### src/rtl/cast_gather_arbiter.sv
// cast_gather_arbiter: packet-level round-robin arbiter sharing one tile-to-NoC
// injection stream between the cast and gather producers. A grant is held from
// head to tail, and per-source packet counters are kept for debug.
// Optional feature: define CAST_GATHER_ARB_OUT_REG_EN to register the output
// through a 2-entry skid buffer (1-cycle latency, no ready_i-to-ready_o path).

`ifndef DW
`define DW 32
`endif

module cast_gather_arbiter #(
    parameter int DW = `DW,
    parameter int CW = 16
) (
    input  logic          clk,
    input  logic          rstn,
    input  logic [DW-1:0] cast_data_i,
    input  logic          cast_last_i,
    input  logic          cast_valid_i,
    output logic          cast_ready_o,
    input  logic [DW-1:0] gather_data_i,
    input  logic          gather_last_i,
    input  logic          gather_valid_i,
    output logic          gather_ready_o,
    output logic [DW-1:0] cast_gather_data_o,
    output logic          cast_gather_valid_o,
    input  logic          cast_gather_ready_i,
    output logic [CW-1:0] cast_pkt_cnt_o,
    output logic [CW-1:0] gather_pkt_cnt_o,
    output logic          busy_o
);

    typedef enum logic [1:0] {IDLE, LOCK_C, LOCK_G} state_t;

    state_t        state;
    logic          prio;      // 0 favours cast, 1 favours gather
    logic          grant_c;
    logic          grant_g;
    logic          acc;       // downstream (NoC or skid buffer) can take a flit
    logic [DW-1:0] sel_data;
    logic          sel_valid;
    logic          sel_last;
    logic          fire;

    // Grant selection: round-robin in IDLE, fixed to the owner while locked.
    // Gated by rstn so outputs drop to reset values the moment reset asserts.
    always_comb begin
        grant_c = 1'b0;
        grant_g = 1'b0;
        if (rstn) begin
            case (state)
                IDLE: begin
                    if (cast_valid_i && (!gather_valid_i || !prio))
                        grant_c = 1'b1;
                    else if (gather_valid_i)
                        grant_g = 1'b1;
                end
                LOCK_C:  grant_c = 1'b1;
                LOCK_G:  grant_g = 1'b1;
                default: ;
            endcase
        end
    end

    assign sel_data       = grant_g ? gather_data_i : cast_data_i;
    assign sel_valid      = (grant_c & cast_valid_i) | (grant_g & gather_valid_i);
    assign sel_last       = grant_g ? gather_last_i : cast_last_i;
    assign cast_ready_o   = grant_c & acc;
    assign gather_ready_o = grant_g & acc;
    assign fire           = sel_valid & acc;
    assign busy_o         = (state != IDLE);

    // Packet FSM, round-robin pointer and per-source tail counters.
    always_ff @(posedge clk or negedge rstn) begin
        if (!rstn) begin
            state            <= IDLE;
            prio             <= 1'b0;
            cast_pkt_cnt_o   <= '0;
            gather_pkt_cnt_o <= '0;
        end else if (fire) begin
            if (sel_last) begin
                state <= IDLE;
                prio  <= grant_c;  // hand priority to the other source
                if (grant_c)
                    cast_pkt_cnt_o <= cast_pkt_cnt_o + CW'(1);
                else
                    gather_pkt_cnt_o <= gather_pkt_cnt_o + CW'(1);
            end else begin
                state <= grant_c ? LOCK_C : LOCK_G;
            end
        end
    end

`ifdef CAST_GATHER_ARB_OUT_REG_EN
    logic [DW-1:0] buf_q [2];
    logic          wr_ptr;
    logic          rd_ptr;
    logic [1:0]    cnt;
    logic          pop;

    // Readies depend only on occupancy; two entries sustain 1 flit/cycle.
    assign acc                 = (cnt != 2'd2);
    assign pop                 = (cnt != 2'd0) && cast_gather_ready_i;
    assign cast_gather_valid_o = (cnt != 2'd0);
    assign cast_gather_data_o  = buf_q[rd_ptr];

    // Skid buffer pointers and occupancy.
    always_ff @(posedge clk or negedge rstn) begin
        if (!rstn) begin
            wr_ptr <= 1'b0;
            rd_ptr <= 1'b0;
            cnt    <= 2'd0;
        end else begin
            if (fire) wr_ptr <= ~wr_ptr;
            if (pop)  rd_ptr <= ~rd_ptr;
            cnt <= cnt + {1'b0, fire} - {1'b0, pop};
        end
    end

    // Skid buffer storage; contents are don't-care while empty.
    always_ff @(posedge clk) begin
        if (fire) buf_q[wr_ptr] <= sel_data;
    end
`else
    assign acc                 = cast_gather_ready_i;
    assign cast_gather_valid_o = sel_valid;
    assign cast_gather_data_o  = sel_data;
`endif

endmodule

### config.mk
export PLATFORM = asap7
export DESIGN_NAME = cast_gather_arbiter
export DESIGN_NICKNAME = d
export VERILOG_FILES = /design/src/rtl/cast_gather_arbiter.sv
export SDC_FILE = /design/constraint.sdc
export NUM_CORES = 1
export LEC_CHECK = 0
export BUFFER_PORTS_ARGS = -buffer_cell BUFx4_ASAP7_75t_R
export CAP_MARGIN = 20
export CORE_ASPECT_RATIO = 0.9
export CORE_MARGIN = 1.2
export CORE_UTILIZATION = 45
export CORNER = BC
export CTS_CLUSTER_SIZE = 8
export DETAILED_ROUTE_END_ITERATION = 8
export HOLD_SLACK_MARGIN = 6.0
export PLACE_DENSITY = 0.8
export SLEW_MARGIN = 20
export SYNTH_ARGS = -nofsm -noshare
export SYNTH_HDL_FRONTEND = slang
export SYNTH_SLANG_ARGS = --single-unit
### constraint.sdc
# times in ps, capacitances in fF
create_clock -name clk -period 550 [get_ports clk]
set_input_delay 82.5 -clock clk [delete_from_list [all_inputs] [get_ports clk]]
set_output_delay 82.5 -clock clk [all_outputs]
set_load 2 [all_outputs]
# [Yosys cells after proc, flatten, opt, wreduce, memory -nomap -nowiden]
# Index checks and enable logic that the tools add are counted.
[word_totals] inputBits=71 register_bits=35
[op_classes] eq_ne=2 n_reduce_logical=9 n_mux=11 bitwise=7 addsub=2
[ops] op="16-bit by 1-bit adder with 16-bit output, second input constant" count=2
[ops] op="32-bit two-way mux" count=1
[ops] op="1-bit two-way mux" count=6
[ops] op="3-bit AND reduction" count=2
[ops] op="1-bit bitwise AND" count=5
[ops] op="2-bit two-way mux" count=2
[ops] op="1-bit case mux with 2 select lines" count=2
[ops] op="2-bit by 1-bit == test with 1-bit output, second input constant" count=1
[ops] op="2-bit == test, second input constant" count=1
[ops] op="1-bit logical NOT" count=2
[ops] op="2-bit logical NOT" count=1
[ops] op="2-bit AND reduction" count=1
[ops] op="2-bit nonzero test" count=1
[ops] op="1-bit logical AND" count=1
[ops] op="1-bit logical OR" count=1
[ops] op="1-bit NOT" count=1
[ops] op="1-bit OR" count=1

# [Depth between registers and ports, before layout]
# Gate-level depths: netlist of run 1.
[logic_depth] depth_word=10 depth_mapped=8

# [Least setup slack after synthesis of run 1]
# No wires, ideal clock.
[synth_timing] path_type="input to output" start="input port gather_valid_i" end="output port cast_gather_data_o[10]" path_buffers=1 arrival_time_ps=195.0 path_stages=5 path_slack_ps=272.5 path_cell_list="INVx1 -> AOI221x1 -> BUFx2 -> AND2x2 -> AO21x1"
[synth_between] elab_chain_cells=7
[synth_rtl] item="start, declared" line_no="23" source="input logic gather_valid_i,"
[synth_rtl] item="1-bit logical NOT" line_no="53" source="if (cast_valid_i && (!gather_valid_i || !prio))"
[synth_rtl] item="1-bit logical OR" line_no="53"
[synth_rtl] item="1-bit logical AND" line_no="53"
[synth_rtl] item="1-bit two-way mux *" line_no="53"
[synth_rtl] item="1-bit case mux with 2 select lines *" line_no="51" source="case (state)"
[synth_rtl] item="1-bit two-way mux *" line_no="50" source="if (rstn) begin"
[synth_rtl] item="32-bit two-way mux *" line_no="65" source="assign sel_data = grant_g ? gather_data_i : cast_data_i;"
[synth_rtl] item="end, declared" line_no="25" source="output logic [DW-1:0] cast_gather_data_o,"
# Mark *: on every way between the ends. The rest lies on a longest branch, timed or not.

# [Final worst setup path of run 1]
[layout_timing] start="input port rstn" end="output port cast_gather_data_o[21]"
[layout_between] elab_chain_cells=2
[layout_rtl] item="start, declared" line_no="16" source="input logic rstn,"
[layout_rtl] item="1-bit two-way mux" line_no="50"
[layout_rtl] item="32-bit two-way mux" line_no="65"
# Every way passes these cells.

==> out/results.ini, run 1 <==
[timing]
worst_pin_slew_ps = 179
max_slew_margin = 0.440
fin_crit_ps = 373
drv_slew = 0
finClkSkew_ps = 2.91
finalHoldViolCount = 0
finalSetupViolCount = 0
fmax_mhz = 2680
finalCritPeriodShare = 0.679
setup_tns_ps = 0
rsz0062_at_grt = false

[pwr]
peakVddDrop_mv = 1.02
p_leak_nw = 32.6
cellPowerDensity_nw_per_um2 = 3310
p_total_mw = 0.165

[clock_tree]
clkTransAtPathRegs_ps = 22
cts_tree = built
cts-hold-fix-buffers = 0
cts_root_buf = BUFx2
clockBufferDepth = 2
cts_buffers = 5
h-tree-depth = 2
clk-insertion-delay-late_ps = 37
cts.sinks = 35
ctsResizeCount = 0
postCtsSetupBuffers = 0

[die]
ios = 139
fp.dieW_um = 11.4
die_y_um = 10.5
num_rows = 29
start_util = 0.466
die_area_um2 = 119
core-area_um2 = 69.8

[worst_setup_path]
critPathMaxFanout = 41
cp.arrival_ps = 291
critPathRequiredTime_ps = 468
startpoint = rstn
r2r-start = state[1]
path_class = input pin to primary output
end_kind = primary output
start_kind = input pin

[status]
status = completed

[logic_synthesis]
synth_comb_area_leader = simple AND/OR/NAND/NOR gates
synth_compound_area_frac = 0.140
synthSimpleGateAreaFrac = 0.250
ys_seq_area_frac = 0.408
avgSynthCellArea_um2 = 0.135
ys.warnings.count = 1
synthCells = 240
synthAdderAreaFrac = 0
syn-cell-area_um2 = 32.5
ys_types = 29
synthXorXnorAreaFrac = 0.134
ys_ff_latch = 35

[layout]
design_area_um2 = 50.0
nets = 483
final_cells = 471
area_growth_pct = 54.0
n_antenna_cell = 0
drive_above_1_share = 0.550

[detailed_routing]
drtIter0Drc = 33
wirelength_um = 813
via_per_inst = 5.89
first_pass_iters = 3
postRouteAntennaNets = 0
vias = 2775
drcViolationCount = 0
wire_per_inst_um = 1.73

[placed_design]
place_area_um2 = 49.3
dp.cells = 463
numPortBuffers = 138
gp_congestion = 0.604
hpwl_um = 697

[global_route]
grt_pass1_wl_um = 1280
grt_use_total = 0.0846
grt_max_degree = 42
grt_overflow = 0
grt_pass1_vias = 2720

[flow_run]
max-cap-violations = 0

[min_path]
hp-class = flip-flop to flip-flop
hp-start = gather_pkt_cnt_o[15]

-- stage by stage --
step | hold WS [ps] | utilization | setup WS (ps)
6_report | 42.8 | 0.717 | 177
3_3_place_gp | 41.7 | 0.706 | 184
3_5_place_dp | 43.4 | 0.706 | 183
5_1_grt | 45.0 | 0.717 | 169
2_1_floorplan | 45.2 | - | 273
4_1_cts | 43.6 | 0.717 | 183
-- final timing paths --
check,endpoint,slack (ps),cells after the start
worst min register to register,gather_pkt_cnt_o[15],43,2
min in group asynchronous,gather_pkt_cnt_o[13],50,1
max in group asynchronous,cast_pkt_cnt_o[10],472,1
worst max register to register,cast_pkt_cnt_o[12],245,6
worst min-delay path,gather_pkt_cnt_o[15],43,2
worst max-delay path,cast_gather_data_o[21],177,5
-- synthesized netlist by cell type (all sizes together) --
cell type   n  share of area
AND2       42           0.11
AND3        4          0.011
AND4        4          0.013
AND5        1         0.0036
AO21       32          0.086
AO22        1         0.0040
AO221       1         0.0045
AOI21       1         0.0036
AOI221      1         0.0063
BUF         8          0.018
DFFASRHQN  35           0.41
INV        36          0.048
NAND2       7          0.022
NOR2        6          0.016
NOR3        1         0.0049
OA21        3         0.0094
OA211       1         0.0036
OAI21       5          0.018
OAI22       1         0.0045
OR2         4          0.011
OR3         8          0.022
OR4         6          0.019
OR5         4          0.014
TIEHI       1         0.0013
XNOR2      27           0.13
-- power by group --
group,switching [mW],leakage (nW),internal (mW),total [mW]
clock network,0.0305,0.565,0.0308,0.0613
logic,0.0130,28.1,0.0254,0.0384
registers,0,4.00,0.0658,0.0658
total,0.0435,32.6,0.122,0.165
-- cell usage in the layout, fill, tap and decap left out, types with 2 or more instances in the layout --
cell and n:
AND2x2 42, AND3x1 4, AND4x1 4, AO21x1 32
BUFx2 6, BUFx4 138, BUFx8 2, DFFASRHQNx1 35
INVx1 36, NAND2x1 5, NAND2x2 2, NOR2x1 6
OA21x2 3, OAI21x1 5, OR2x2 4, OR3x1 6
OR3x2 2, OR4x1 6, OR5x1 4, TIEHIx1 35
XNOR2x2 26
-- worst max-delay path, cell delays in order --
cell	delay, ps
BUFx4	34
NAND2x1	15
AO221x1	87
AO21x1	34
BUFx4	20
-- final cells by class --
| cell class | instances | area (um2) |
|---|---|---|
| fillers | 393 | 19.7 |
| flip-flops and latches | 35 | 13.3 |
| inverters | 36 | 1.57 |
| repair buffers | 139 | 14.2 |
| clock buffers | 8 | 0.787 |
| well taps | 58 | 1.69 |
| tie cells | 35 | 1.53 |
| multi-input cells | 160 | 17.0 |
-- state kept, by name, indices dropped and copies added (netlist names) --
signal / count
gather_pkt_cnt_o: 16
prio: 1
cast_pkt_cnt_o: 16
state: 2
-- cell families (layout without fill, tap and decap cells) --
group | after synthesis | after routing
and+or+nand+nor | 87 | 87
AOI/OAI and AO/OA | 46 | 46
buffers and inverters | 44 | 183
DFF | 35 | 35
xor gates and xnor gates | 27 | 27
other | 1 | 35
-- metal layers --
layer,GRT usage,routed length [um],part of all wire,vias up
M6,0,0,0,0
M1,-,-,-,1084
M4,0.0393,102,0.13,107
M5,0.0480,91,0.11,0
M7,0,0,0,-
M2,0.164,248,0.31,1370
M3,0.165,369,0.45,214
Power figures use the tool's default switching activity.
==> inputs of run 2 (changes only) <==
==> constraint.sdc (replaced) <==
# times in ps, capacitances in fF
create_clock -name clk -period 350 [get_ports clk]
set_input_delay 52.5 -clock clk [delete_from_list [all_inputs] [get_ports clk]]
set_output_delay 52.5 -clock clk [all_outputs]
set_load 2 [all_outputs]
==> out/results.ini, run 2 (same netlist as run 1, synthesis figures left out) <==
[status]
status = completed  ; unchanged

[worst_setup_path]
cpPeakStageDelay_ps = 62  ; was 87 ps
critPathMaxFanout = 32  ; was 41
critPathMostFrequentCell = AND2x2  ; was BUFx4
timing.rr.end = cast_pkt_cnt_o[12]  ; unchanged
path_class = flip-flop to primary output  ; was input pin to primary output
crit_chain = AND2x2 -> AOI221x1 -> BUFx3 -> AND2x2 -> AO21x1 -> BUFx4  ; was BUFx4 -> NAND2x1 -> AO221x1 -> AO21x1 -> BUFx4
cp_slowest_cell = DFFASRHQNx1  ; was AO221x1
r2r_cells = 6  ; unchanged
critPathRequiredTime_ps = 298  ; was 468 ps
critPathTopFamily = flip-flops  ; was compound AO/OA/AOI/OAI gates
end_kind = primary output  ; unchanged
worst-path-buf-inv = 2  ; unchanged
start_kind = flip-flop  ; was input pin
r2r_slack_ps = 115  ; was 245 ps
cp.arrival_ps = 253  ; was 291 ps
r2r-start = state[1]  ; unchanged

[timing]
finalHoldViolCount = 0  ; unchanged
drv_slew = 0  ; unchanged
worst_pin_slew_ps = 86.7  ; was 179 ps
max_slew_margin = 0.729  ; was 0.440
setup_tns_ps = 0  ; unchanged
finalSetupViolCount = 0  ; unchanged
fmax_mhz = 3280
finalCritPeriodShare = 0.872
rsz0062_at_grt = false  ; unchanged
finClkSkew_ps = 3.55  ; was 2.91 ps
fin_crit_ps = 305

[layout]
drive_above_1_share = 0.552  ; was 0.550
nFillCells = 386  ; was 393
n_antenna_cell = 0  ; unchanged
nets = 485  ; was 483
top_regs = cast_pkt_cnt_o x16, gather_pkt_cnt_o x16, state x2  ; unchanged
mostFrequentLayoutCell = BUFx4  ; unchanged
layout_common_cells = 138 x BUFx4, 42 x AND2x2, 36 x INVx1  ; unchanged
area_growth_pct = 53.9  ; was 54.0%

[global_route]
grt_use_total = 0.0870  ; was 0.0846
grt_pass1_wl_um = 1320  ; was 1280 um
grt_pass1_vias = 2788  ; was 2,720
grt_overflow = 0  ; unchanged
grt_max_degree = 41  ; was 42

[placed_design]
gp_congestion = 0.600  ; was 0.604
numPortBuffers = 138  ; unchanged
hpwl_um = 715  ; was 697 um

[clock_tree]
clockBufferDepth = 2  ; unchanged
cts.sinks = 35  ; unchanged
h-tree-depth = 2  ; unchanged
postCtsSetupBuffers = 0  ; unchanged
cts_tree = built  ; unchanged
cts_buffers = 5  ; unchanged
cts-hold-fix-buffers = 0  ; unchanged
clk-insertion-delay-late_ps = 39  ; was 37 ps
clkTransAtPathRegs_ps = 26  ; was 22 ps
cts_root_buf = BUFx2  ; unchanged
ctsResizeCount = 0  ; unchanged

[die]
num_rows = 29  ; unchanged
die_y_um = 10.5  ; unchanged
core-area_um2 = 69.8  ; unchanged
ios = 139  ; unchanged
die_area_um2 = 119  ; unchanged
fp.dieW_um = 11.4  ; unchanged
start_util = 0.466  ; unchanged

[detailed_routing]
vias = 2830  ; was 2,775
wl_m2_um = 255  ; was 248 um
postRouteAntennaNets = 0  ; unchanged
drtIter0Drc = 87  ; was 33
m3_wirelength_um = 363  ; was 369 um
first_pass_iters = 3  ; unchanged
via_per_inst = 5.98  ; was 5.89
drcViolationCount = 0  ; unchanged
wire_per_inst_um = 1.78  ; was 1.73 um
m4WireLength_um = 103  ; was 102 um
wirelength_um = 841  ; was 813 um

[pwr]
peakVddDrop_mv = 1.99  ; was 1.02 mV
p_leak_nw = 32.7  ; was 32.6 nW
cellPowerDensity_nw_per_um2 = 4850  ; was 3310 nW/um2
p_total_mw = 0.242  ; was 0.165 mW

[min_path]
hp-class = input pin to asynchronous set/reset pin  ; was flip-flop to flip-flop

[flow_run]
max-cap-violations = 0  ; unchanged

==> run 2: changes by cell type in the layout (fill, tap and decap cells not counted), sizes merged <==
cell,change
INV,+3
BUF,-1
==> run 2: metrics by stage <==
stage          area (um2)  instances  utilization  hold slack, ps  setup slack (ps)
2_1_floorplan        34.0        274            -            35.6               125
3_3_place_gp         49.4        465        0.708            41.8              85.1
3_5_place_dp         49.4        465        0.708            42.2              83.9
4_1_cts              50.0        473        0.717            40.0              46.5
5_1_grt              50.0        473        0.717            37.9              31.9
6_report             50.0        473        0.717            37.7              44.8
==> run 2: worst max path at each step <==
| stage | end | slack (ps) | cells past startpoint | from |
|---|---|---|---|---|
| after floorplan | cast_gather_data_o[10] | 125 | 6 | state[1] |
| after global placement | cast_pkt_cnt_o[12] | 85 | 7 | rstn |
| after detailed placement | cast_pkt_cnt_o[12] | 84 | 7 | rstn |
| after CTS | cast_gather_data_o[31] | 46 | 6 | state[1] |
| after global routing | cast_gather_data_o[30] | 32 | 6 | state[1] |
| final | cast_gather_data_o[17] | 45 | 6 | state[1] |
==> run 2: power by group <==
part	internal, mW	switching, mW	leakage (nW)
Sequential	0.103	0	4.00
Clock	0.0244	0.0541	0.381
Combinational	0.0402	0.0204	28.3
==> run 2: layout make-up <==
| cell class | instances | area (um2) | share of cell area |
|---|---|---|---|
| tie cells | 35 | 1.53 | 0.0306 |
| well taps | 58 | 1.69 | 0.0338 |
| multi-input cells | 160 | 17.0 | 0.340 |
| clock buffers | 5 | 0.365 | 0.00729 |
| inverters | 36 | 1.57 | 0.0315 |
| clock inverters | 3 | 0.233 | 0.00466 |
| repair buffers | 141 | 14.3 | 0.287 |
| flip-flops and latches | 35 | 13.3 | 0.265 |
==> run 2: per-layer routing <==
layer	track usage	vias up	part of all wire
M2	0.169	1419	0.30
M3	0.160	210	0.43
M7	0	-	0
M6	0	0	0
M4	0.0379	114	0.12
M5	0.0643	0	0.14
M1	-	1087	-
